$ cat config.mk
export PLATFORM = asap7
export DESIGN_NAME = mult_arbiter
export DESIGN_NICKNAME = d
export VERILOG_FILES = /design/src/rtl/mult_arbiter_pkg.sv /design/src/rtl/mult_arbiter_mul.sv /design/src/rtl/mult_arbiter.sv
export SDC_FILE = /design/constraint.sdc
export NUM_CORES = 1
export LEC_CHECK = 0
export ABC_AREA = 1
export BUFFER_PORTS_ARGS = -buffer_cell BUFx2_ASAP7_75t_R
export CELL_PAD_IN_SITES_DETAIL_PLACEMENT = 0
export CELL_PAD_IN_SITES_GLOBAL_PLACEMENT = 2
export CORE_AREA = 0.8 0.8 26.2 26.4
export CORNER = WC
export DETAILED_ROUTE_END_ITERATION = 16
export DIE_AREA = 0 0 27 27.2
export GPL_TIMING_DRIVEN = 0
export HOLD_SLACK_MARGIN = 8.0
export PLACE_DENSITY_LB_ADDON = 0.1
export REMOVE_ABC_BUFFERS = 1
export SYNTH_ARGS = -nofsm -noshare
export SYNTH_HDL_FRONTEND = slang
export SYNTH_HIERARCHICAL = 1
export SYNTH_MINIMUM_KEEP_SIZE = 0
export SYNTH_SLANG_ARGS = --single-unit
$ cat constraint.sdc
# times in ps, capacitances in fF
create_clock -name clk -period 2300 [get_ports clk]
set_clock_uncertainty 10 [all_clocks]
set_input_delay 0 -clock clk [delete_from_list [all_inputs] [get_ports clk]]
set_output_delay 0 -clock clk [all_outputs]
set_load 2 [all_outputs]
$ cat src/rtl/mult_arbiter_pkg.sv
// mult_arbiter_pkg
//   Shared Q-format constants for the arbitrated fixed-point multiplier.
//   Q_TOTAL_BITS    : operand/result width (two's complement, one sign bit)
//   Q_FRACTION_BITS : fractional bits of operands and result
//   Q_MAG_BITS      : magnitude bits of a Q value (sign stripped)
//   Q_SLICE_W       : width of one requester's operand slice in the packed buses
package mult_arbiter_pkg;
  localparam int Q_TOTAL_BITS    = 16;
  localparam int Q_FRACTION_BITS = 12;
  localparam int Q_MAG_BITS      = Q_TOTAL_BITS - 1;
  localparam int Q_SLICE_W       = Q_TOTAL_BITS;
endpackage : mult_arbiter_pkg

$ cat src/rtl/mult_arbiter_mul.sv
// mult_arbiter_mul
//   Combinational signed fixed-point multiply: sign-magnitude product,
//   truncated back to the operand Q format, with an overflow flag.
//   Ports:
//     i_a, i_b    : signed Q operands (TOTAL_BITS)
//     o_result    : truncated product, two's complement (TOTAL_BITS)
//     o_overflow  : product magnitude does not fit the result format
module mult_arbiter_mul
  import mult_arbiter_pkg::*;
#(
  parameter int TOTAL_BITS    = Q_TOTAL_BITS,
  parameter int FRACTION_BITS = Q_FRACTION_BITS
) (
  input  logic [TOTAL_BITS-1:0] i_a,
  input  logic [TOTAL_BITS-1:0] i_b,
  output logic [TOTAL_BITS-1:0] o_result,
  output logic                  o_overflow
);
  localparam int PW = 2 * TOTAL_BITS;

  logic [TOTAL_BITS-1:0] w_mag_a;
  logic [TOTAL_BITS-1:0] w_mag_b;
  logic [PW-1:0]         w_prod;
  logic [TOTAL_BITS-2:0] w_mag_res;
  logic                  w_neg;
  logic                  w_unused_low;

  // Magnitudes are kept TOTAL_BITS wide so the most negative operand
  // (e.g. 0x8000) yields its true magnitude instead of wrapping.
  assign w_mag_a = i_a[TOTAL_BITS-1] ? (~i_a + 1'b1) : i_a;
  assign w_mag_b = i_b[TOTAL_BITS-1] ? (~i_b + 1'b1) : i_b;
  assign w_prod  = PW'(w_mag_a) * PW'(w_mag_b);
  assign w_neg   = i_a[TOTAL_BITS-1] ^ i_b[TOTAL_BITS-1];

  assign w_mag_res = w_prod[TOTAL_BITS-2+FRACTION_BITS : FRACTION_BITS];

  // The top product bit can never be set (max magnitude product is
  // 2^(2*TOTAL_BITS-2)), so folding it into the overflow OR is harmless.
  assign o_overflow = |w_prod[PW-1 : TOTAL_BITS-1+FRACTION_BITS];
  assign o_result   = w_neg ? (~{1'b0, w_mag_res} + 1'b1) : {1'b0, w_mag_res};

  // Fraction bits below the result LSB are dropped by truncation.
  assign w_unused_low = ^w_prod[FRACTION_BITS-1:0];
endmodule : mult_arbiter_mul

$ cat src/rtl/mult_arbiter.sv
// mult_arbiter
//   Round-robin arbiter in front of a two-stage pipelined fixed-point
//   multiplier. S1 holds the granted operands and requester ID; S2 holds the
//   product and is presented directly on the rsp_* port.
//   Ports:
//     clk, rst       : clock, synchronous active-high reset
//     req_valid/ready: per-requester handshake (NUM_REQ bits, one-hot ready)
//     req_a, req_b   : packed operands, requester i at [i*TOTAL_BITS +: TOTAL_BITS]
//     rsp_valid/ready: result handshake
//     rsp_id         : requester index of the presented product
//     rsp_result     : truncated signed product
//     rsp_overflow   : product magnitude exceeded the result range
module mult_arbiter
  import mult_arbiter_pkg::*;
#(
  parameter int TOTAL_BITS    = Q_TOTAL_BITS,
  parameter int FRACTION_BITS = Q_FRACTION_BITS,
  parameter int NUM_REQ       = 4,
  localparam int IDW          = (NUM_REQ > 1) ? $clog2(NUM_REQ) : 1
) (
  input  logic                          clk,
  input  logic                          rst,
  input  logic [NUM_REQ-1:0]            req_valid,
  output logic [NUM_REQ-1:0]            req_ready,
  input  logic [NUM_REQ*TOTAL_BITS-1:0] req_a,
  input  logic [NUM_REQ*TOTAL_BITS-1:0] req_b,
  output logic                          rsp_valid,
  input  logic                          rsp_ready,
  output logic [IDW-1:0]                rsp_id,
  output logic [TOTAL_BITS-1:0]         rsp_result,
  output logic                          rsp_overflow
);
  logic [TOTAL_BITS-1:0] w_req_a [NUM_REQ];
  logic [TOTAL_BITS-1:0] w_req_b [NUM_REQ];

  logic                  r_s1_valid;
  logic [TOTAL_BITS-1:0] r_s1_a;
  logic [TOTAL_BITS-1:0] r_s1_b;
  logic [IDW-1:0]        r_s1_id;
  logic [IDW-1:0]        r_rr_ptr;

  logic                  w_s2_adv;
  logic                  w_s1_can_load;
  logic                  w_grant_found;
  logic [IDW-1:0]        w_grant_id;
  logic                  w_accept;
  logic [TOTAL_BITS-1:0] w_mul_result;
  logic                  w_mul_overflow;

  // (base + k) mod NUM_REQ without requiring NUM_REQ to be a power of two.
  function automatic logic [IDW-1:0] wrap_add(input logic [IDW-1:0] base, input int k);
    int sum;
    sum = int'(base) + k;
    if (sum >= NUM_REQ) sum = sum - NUM_REQ;
    return IDW'(sum);
  endfunction

  generate
    for (genvar gi = 0; gi < NUM_REQ; gi++) begin : g_slice
      assign w_req_a[gi]   = req_a[gi*TOTAL_BITS +: TOTAL_BITS];
      assign w_req_b[gi]   = req_b[gi*TOTAL_BITS +: TOTAL_BITS];
      assign req_ready[gi] = w_accept && (w_grant_id == IDW'(gi));
    end
  endgenerate

  assign w_s2_adv      = !rsp_valid || rsp_ready;
  // S1 drains into S2 whenever S2 advances, so it can refill in that cycle.
  assign w_s1_can_load = !r_s1_valid || w_s2_adv;
  assign w_accept      = w_grant_found && w_s1_can_load && !rst;

  // Round-robin search starting at r_rr_ptr; first valid requester wins.
  always_comb begin
    w_grant_found = 1'b0;
    w_grant_id    = '0;
    for (int k = 0; k < NUM_REQ; k++) begin
      if (!w_grant_found && req_valid[wrap_add(r_rr_ptr, k)]) begin
        w_grant_found = 1'b1;
        w_grant_id    = wrap_add(r_rr_ptr, k);
      end
    end
  end

  mult_arbiter_mul #(
    .TOTAL_BITS    (TOTAL_BITS),
    .FRACTION_BITS (FRACTION_BITS)
  ) u_mul (
    .i_a        (r_s1_a),
    .i_b        (r_s1_b),
    .o_result   (w_mul_result),
    .o_overflow (w_mul_overflow)
  );

  always_ff @(posedge clk) begin
    if (rst) begin
      r_s1_valid   <= 1'b0;
      r_s1_a       <= '0;
      r_s1_b       <= '0;
      r_s1_id      <= '0;
      r_rr_ptr     <= '0;
      rsp_valid    <= 1'b0;
      rsp_id       <= '0;
      rsp_result   <= '0;
      rsp_overflow <= 1'b0;
    end else begin
      if (w_s2_adv) begin
        rsp_valid <= r_s1_valid;
        if (r_s1_valid) begin
          rsp_id       <= r_s1_id;
          rsp_result   <= w_mul_result;
          rsp_overflow <= w_mul_overflow;
        end
      end

      if (w_accept) begin
        r_s1_valid <= 1'b1;
        r_s1_a     <= w_req_a[w_grant_id];
        r_s1_b     <= w_req_b[w_grant_id];
        r_s1_id    <= w_grant_id;
        r_rr_ptr   <= wrap_add(w_grant_id, 1);
      end else if (w_s2_adv) begin
        r_s1_valid <= 1'b0;
      end
    end
  end
endmodule : mult_arbiter

==> summary.md, run 1 <==
| Metric | Value |
|---|---|
| Number of port buffers | 158 |
| CP max-delay cell | FAx1 |
| Dominant cells by area after synthesis | FAx1 (16%), INVx1 (9.8%), XOR2x2 (9.8%) |
| Synth area leader | FAx1 |
| Worst-Skew Late Latency | 83 ps |
| Seq/Total Area, Yosys | 8.18% |
| Dpl cells | 2265 |
| Grt ovf | 0 |
| Setup TNS | 0 ps |
| Core outline area | 644 µm² |
| CP dominant cell by count | INVx1 |
| Total track usage | 8.29% |
| Dpl hpwl | 4.23 mm |
| Synthesized flop and latch total | 57 |
| Global-route wire length before repair | 7.80 mm |
| Outcome | complete, no violations |
| Mapped cell area | 203 µm² |
| Post-route ant nets | 0 |
| Required @ worst endpoint | 2362 ps |
| Clock Sinks | 57 |
| Number of DRC markers in iteration 0 | 259 |
| Htree depth | 3 |
| Final setup violation count | 0 |
| Crit start category | flip-flop |
| DRT Wirelength | 4.80 mm |
| Die Area | 734 µm² |
| Multi-input gate area | 158 µm² |
| Compound-gate portion of the synthesized area | 20.8% |
| Clock transition at path regs | 22 ps |
| Synth cell count leaders | INVx1 (455), NOR2x1 (188), NAND2x1 (160), FAx1 (159), AND2x2 (147) |
| WP data arrival | 2026 ps |
| Syn Area/Cell | 0.105 µm² |
| Largest net degree at the start of global routing | 27 |
| Fraction of layout cells with a size suffix above 1 | 34.5% |
| Slowest stage delay, CP | 137 ps |
| Final net count | 2517 |
| Min cycle time layout | 1963 ps |
| Post-synth top area share | 16.0% |
| Die width | 27 µm |
| Ys flop type | DFFHQNx1 |
| XOR/XNOR Fraction of Synth Area | 10.9% |
| Max-Cap Viols | 0 |
| Layout area overhead | 15.7% |
| WS Path Type | reg -> reg |
| Relative slew slack | 17.5% |
| I/O pin total | 159 |
| Largest family of logic cells by synthesized area | simple AND/OR/NAND/NOR gates |
| RSZ-0062 raised after global routing | no |
| Max clock buf depth | 2 |
| Placer Congestion | 0.552 |
| Post-CTS sizing | 0 |
| Worst min path class | in -> reg |
| Count of pins over their slew limit | 0 |
| Initial core utilization | 31.6% |
| Total CTS buffers | 9 |
| Root Buffer | BUFx8 |
| CTS tree | built |
| Filler cell count | 3504 |
| Worst-path fanout max | 17 |
| # diodes | 0 |
| Simple-gate share of the synthesized area | 29.9% |
| Via count | 14911 |
| Sequential Area | 16.6 µm² |
| YS warnings | 33 |
| Slew @ Worst Pin | 264 ps |
| Critical path capture point type | flip-flop |
| Post-DR vias/cell | 6.05 |
| Post-synth ARST share | 0% |
| Unique cell type count in the Yosys netlist | 41 |
| Wirelength per Cell | 1.95 µm |
| DP Worst Slack | 303 ps |
| Die H | 27.2 µm |
| Final period utilization | 85.4% |
| Non-filler instance count after layout | 2464 |
| Syn Inst Count | 1933 |
| Reg2Reg Setup Slack | 337 ps |
| Pre-antenna DRT Iters | 4 |
| # DRC | 0 |
| Endpoints failing hold | 0 |
| Final worst setup slack | 337 ps |
| Row cnt | 94 |
| Count leader, synth | INVx1 |
| Fmax | 0.509 GHz |
| Adder-cell area share of the yosys netlist | 16.2% |
| Vias in the first global route | 14992 |
## stage by stage
stage | hold WS, ps | util, % | instance area (µm²)
after floorplan | -18.7 | - | 195
after global placement | 31.1 | 33.2 | 214
after detailed placement | 32.0 | 34.0 | 219
after CTS | 8.26 | 36.5 | 235
after global routing | 13.6 | 36.5 | 235
final | 12.7 | 36.5 | 235
## worst max-delay path: cells and delay by family (launching register included)
| family | cells | cell delay, ps |
|---|---|---|
| flops | 1 | 74 |
| compound gates | 4 | 173 |
| fa+ha+maj | 6 | 542 |
| xor+xnor | 1 | 89 |
| simple gates | 17 | 644 |
| buf+inv | 7 | 404 |
## cells in the final DEF (no fill, tap or decap), types with 32 or more instances in the layout
master	count
NAND2x1	160
AND3x1	32
BUFx2	341
INVx1	455
XOR2x2	124
FAx1	159
AND2x2	147
NOR2x1	188
AO21x1	47
DFFHQNx1	57
AOI21x1	136
OAI21x1	118
## path summary, 6_finish.rpt
check,startpoint,to,cells past startpoint
worst max-delay path,r_s1_a[0],rsp_result[14],35
worst min-delay path,rsp_ready,rsp_valid,3
worst max register to register,r_s1_a[0],rsp_result[14],35
worst min register to register,r_s1_id[0],r_s1_id[0],2
## kinds of logic after synthesis
kind of cell               count (synthesis)
AOI/OAI and AO/OA                        371
DFF                                       57
and+or+nand+nor                          644
xor gates and xnor gates                 138
buffers and inverters                    560
adders and majority gates                163
## layout make-up
type,instances,share of cell area [%]
Clock inverter,4,0.155
Timing Repair Buffer,374,12.8
Clock buffer,12,0.992
Inverter,465,8.74
Tap cell,236,2.93
Sequential cell,57,7.07
Multi-Input combinational cell,1316,67.3
## per-layer routing
layer | routed length (µm) | GRT usage (%)
M2 | 2050 | 19.5
M3 | 2400 | 17.3
M4 | 301 | 2.33
M5 | 37 | 0.927
M6 | 0 | 0
M7 | 0 | 0
## state kept, by name (all words and copies together) (netlist names), 2 cells and up
register	count
r_s1_a	16
r_s1_b	16
r_rr_ptr	2
rsp_id	2
r_s1_id	2
rsp_result	16
## timing repair
item                                   CTS  global route
setup buffers                            0             0
endpoints found under the hold margin   32             0
hold buffers                           183             0
Power of run 1 is not shown: default switching activity piles up to over one toggle a cycle in this logic, so the estimate is an artifact.
==> run 2: changes to the inputs <==
Settings changed: RECOVER_POWER from default to 100, REMOVE_ABC_BUFFERS 1 to default.
==> run 2 against run 1 <==
Net effect: count of clock-buffer cells in the layout up 4; flip-flop and latch count stayed put; final cell count is 2.4% higher; largest cell class unchanged.
==> summary.md, run 2 (same netlist as run 1, synthesis figures left out) <==
| Metric | Value |
|---|---|
| Total CTS buffers | 9 |
| Post-route ant nets | 0 |
| # DRC | 0 |
| DP Worst Slack | 346 ps |
| Die width | 27 µm |
| Fmax | 0.514 GHz |
| Root Buffer | BUFx8 |
| Vias in the first global route | 15603 |
| Critical path capture point type | flip-flop |
| Endpoints failing hold | 0 |
| Layout area overhead | 16.8% |
| Required @ worst endpoint | 2368 ps |
| Top delay family on crit path | simple AND/OR/NAND/NOR gates |
| Final setup violation count | 0 |
| Post-synth net total | 2227 |
| Hold Buf Count CTS | 181 |
| Final worst setup slack | 355 ps |
| Global-route wire length before repair | 8.35 mm |
| Crit start category | flip-flop |
| Worst-Skew Late Latency | 83 ps |
| Worst min path class | in -> reg |
| RSZ-0062 raised after global routing | no |
| Number of DRC markers in iteration 0 | 187 |
| Setup TNS | 0 ps |
| Die H | 27.2 µm |
| WS Path Type | reg -> reg |
| WP data arrival | 2013 ps |
| Final period utilization | 84.6% |
| Pre-antenna DRT Iters | 4 |
| CTS tree | built |
| Max-Cap Viols | 0 |
| Fraction of layout cells with a size suffix above 1 | 35.9% |
| Largest net degree at the start of global routing | 11 |
| Buf/Inv on CP | 9 |
| Core outline area | 644 µm² |
| Total track usage | 8.98% |
| Count of pins over their slew limit | 0 |
| Row cnt | 94 |
| Post-DR vias/cell | 6.10 |
| Slowest stage delay, CP | 136 ps |
| Final net count | 2576 |
| Outcome | complete, no violations |
| Placer Congestion | 0.561 |
| Max clock buf depth | 2 |
| Clock transition at path regs | 21 ps |
| Most common cell after layout, fill and taps aside | INVx1 |
| I/O pin total | 159 |
| Slew @ Worst Pin | 190 ps |
| Grt ovf | 0 |
| Filler cell count | 3557 |
| Relative slew slack | 40.5% |
| Wirelength per Cell | 2.08 µm |
| # diodes | 0 |
| Initial core utilization | 31.6% |
| Dpl hpwl | 4.70 mm |
| Htree depth | 3 |
| Die Area | 734 µm² |
| CP dominant cell by count | INVx1 |
| Postcts setup bufs | 0 |
| Worst-path fanout max | 10 |
| Via count | 15402 |
| Largest regs | r_s1_a x16, r_s1_b x16, rsp_result x16 |
| Commonest cells after routing, fill and taps aside | INVx1 (456), BUFx2 (423), NOR2x1 (189) |
| Min cycle time layout | 1945 ps |
| DRT Wirelength | 5.24 mm |
| Number of port buffers | 157 |
| Post-CTS sizing | 0 |
| CP max-delay cell | FAx1 |
| Clock Sinks | 57 |
==> run 2: cell count changes in the layout (fill, tap and decap cells not counted), sizes merged <==
cell | previous run | this run
BUF | 386 | 449
INV | 469 | 465
==> run 2: worst register-to-register path, delay by kind of cell, from the launching register on <==
kind	cells	stage delay [ps]
adders and majority gates	6	542
and+or+nand+nor	14	557
buffers and inverters	9	400
DFF	1	93
xor gates and xnor gates	2	145
AOI/OAI and AO/OA	4	196
==> run 2: layout make-up <==
class                   count  area, µm²  share of cell area [%]
plain buffers              95       7.67                    3.23
clock buffers              16       3.34                    1.41
inverters                 465       20.5                    8.64
multi-input cells        1316        158                    66.5
flip-flops and latches     57       16.6                    7.00
well taps                 236       6.88                    2.90
repair buffers            338       24.6                    10.4
==> run 2: final timing paths <==
path | startpoint | endpoint | slack (ps) | cells after the start
worst max-delay path | r_s1_b[1] | rsp_result[14] | 355 | 35
worst min-delay path | req_a[45] | r_s1_a[13] | 15 | 7
worst max register to register | r_s1_b[1] | rsp_result[14] | 355 | 35
worst min register to register | r_s1_b[15] | r_s1_b[15] | 115 | 3
==> run 2: per-stage QoR <==
stage	util [%]	cells	cell area (µm²)	hold slack [ps]
floorplan	-	1933	203	2.17
global placement	34.4	2326	222	35.0
detailed placement	34.4	2326	222	34.6
CTS	37.0	2523	238	9.14
global route	36.9	2523	238	14.6
finish	36.9	2523	238	15.0
==> run 2: routing by layer <==
layer  vias to the layer above  wire, µm  GRT usage [%]
M3                         506      2720           19.5
M7                           -         0              0
M1                        6175         -              -
M2                        8675      2170           20.5
M5                           2        46          0.987
M6                           0         0              0
M4                          44       307           2.28
Power of run 2 is left out for the same reason.
==> run 3: changes to the inputs <==
Clock period 2300 ps to 1800 ps, I/O delays scaled along.
==> run 3 against run 2 <==
Net effect: first-iteration DRC count up 27%; via count up 0.24%; design area up 0.90%; count of clock-buffer cells in the layout unchanged; worst setup slack worse by 260 ps; sequential share of layout area down 0.063 points; routed wire length down 0.23%; final cell count up 0.63%; non-clock buffer count up 16; fmax up 14%; register-to-register slack worse by 260 ps.
==> summary.md, run 3 (same netlist as run 1, synthesis figures left out) <==
| Metric | Value |
|---|---|
| Required @ worst endpoint | 1869 ps |
| Row cnt | 94 |
| Max clock buf depth | 2 |
| R2R depth | 36 |
| Layout area overhead | 17.9% |
| Reg2Reg Setup Slack | 93 ps |
| Min cycle time layout | 1707 ps |
| Worst min path class | in -> reg |
| Number of DRC markers in iteration 0 | 237 |
| Wirelength per Cell | 2.06 µm |
| Hold path start | req_a[45] |
| Final setup violation count | 0 |
| Core outline area | 644 µm² |
| Dpl hpwl | 4.70 mm |
| Total CTS buffers | 9 |
| WS Path Type | reg -> reg |
| Final period utilization | 94.8% |
| Via count | 15439 |
| Vias in the first global route | 15650 |
| Clock Sinks | 57 |
| Initial core utilization | 31.6% |
| I/O pin total | 159 |
| Dpl cells | 2326 |
| Worst-path fanout max | 10 |
| Largest net degree at the start of global routing | 17 |
| M2 WL | 2.17 mm |
| Die width | 27 µm |
| CP max-delay cell | FAx1 |
| Non-filler instance count after layout | 2539 |
| Fmax | 0.586 GHz |
| Pre-antenna DRT Iters | 4 |
| Count of pins over their slew limit | 0 |
| Commonest cells after routing, fill and taps aside | INVx1 (443), BUFx2 (427), NOR2x1 (187) |
| # diodes | 0 |
| DP Worst Slack | -154 ps |
| Fraction of layout cells with a size suffix above 1 | 37.3% |
| Final net count | 2592 |
| Largest regs | r_s1_a x16, r_s1_b x16, rsp_result x16 |
| Max-Cap Viols | 0 |
| Min-Delay Path Depth | 7 |
| CP dominant cell by count | FAx1 |
| CTS tree | built |
| Grt ovf | 0 |
| Outcome | complete, no violations |
| Clock transition at path regs | 21 ps |
| Slew @ Worst Pin | 190 ps |
| Total track usage | 8.96% |
| Post-synth net total | 2227 |
| Number of port buffers | 157 |
| Endpoints failing hold | 0 |
| Hold EP | r_s1_a[13] |
| Die Area | 734 µm² |
| Post-DR vias/cell | 6.08 |
| Relative slew slack | 40.5% |
| Final worst setup slack | 92.9 ps |
| M3 WL post-DR | 2.70 mm |
| Critical path capture point type | flip-flop |
| Post-route ant nets | 0 |
| Worst-Skew Late Latency | 83 ps |
| M4 routed WL | 303 µm |
| FF-to-FF Start | r_s1_b[1] |
| Htree depth | 3 |
| Placer Congestion | 0.561 |
| # DRC | 0 |
| Most common cell after layout, fill and taps aside | INVx1 |
| WP data arrival | 1776 ps |
| Slowest stage delay, CP | 108 ps |
| Global-route wire length before repair | 8.34 mm |
| Die H | 27.2 µm |
| DRT Wirelength | 5.23 mm |
| Root Buffer | BUFx8 |
| Crit start category | flip-flop |
| FF-to-FF End | rsp_result[8] |
run 3: through the flow:
stage	setup TNS (ps)	area (µm²)	hold slack (ps)	util [%]
after floorplan	0	203	2.17	-
after global placement	-1137	222	35.0	34.4
after detailed placement	-1330	222	34.6	34.4
after CTS	0	239	9.14	37.1
after global routing	-1.17	240	14.6	37.2
final	0	240	14.6	37.2
run 3: how the worst max path moves through the flow:
stage / from / endpoint / slack (ps)
2_1_floorplan: r_s1_b[1] / rsp_result[11] / 99
3_3_place_gp: r_s1_b[1] / rsp_result[14] / -137
3_5_place_dp: r_s1_b[1] / rsp_result[14] / -154
4_1_cts: r_s1_a[0] / rsp_result[14] / 0.3
5_1_grt: r_s1_b[1] / rsp_result[14] / -1
6_report: r_s1_b[1] / rsp_result[8] / 93
run 3: cell type report:
cell class / count / area [µm²]
tap: 236 / 6.88
inverter: 465 / 20.8
buffer: 91 / 7.52
multi-input combinational: 1316 / 158
sequential: 57 / 16.6
fill: 3572 / 404
clock buffer: 16 / 3.34
timing repair buffer: 358 / 26.3
run 3: repair_timing:
action | CTS | global route
gates resized for setup | 12 | 19
endpoints found under the setup margin | 12 | 10
pin swaps | 13 | 30
hold buffers | 181 | 0
setup buffers | 9 | 11
hold endpoints to repair | 33 | 0
gates cloned | 0 | 0
run 3: per-layer routing:
layer	vias up	track usage [%]	share of wire (%)
M3	513	19.4	52
M7	-	0	0
M5	0	1.01	0.92
M2	8675	20.5	42
M6	0	0	0
M4	43	2.25	5.8
M1	6208	-	-
run 3: worst max-delay path: cells and delay by family, from the launching register on:
| family | cells | cell delay, ps |
|---|---|---|
| XOR/XNOR | 3 | 153 |
| flip-flops | 1 | 93 |
| AND/OR/NAND/NOR | 11 | 406 |
| adder cells (fa/ha/maj) | 6 | 467 |
| buffers and inverters | 11 | 353 |
| AO/OA/AOI/OAI | 5 | 211 |
Power of run 3 is left out for the same reason.
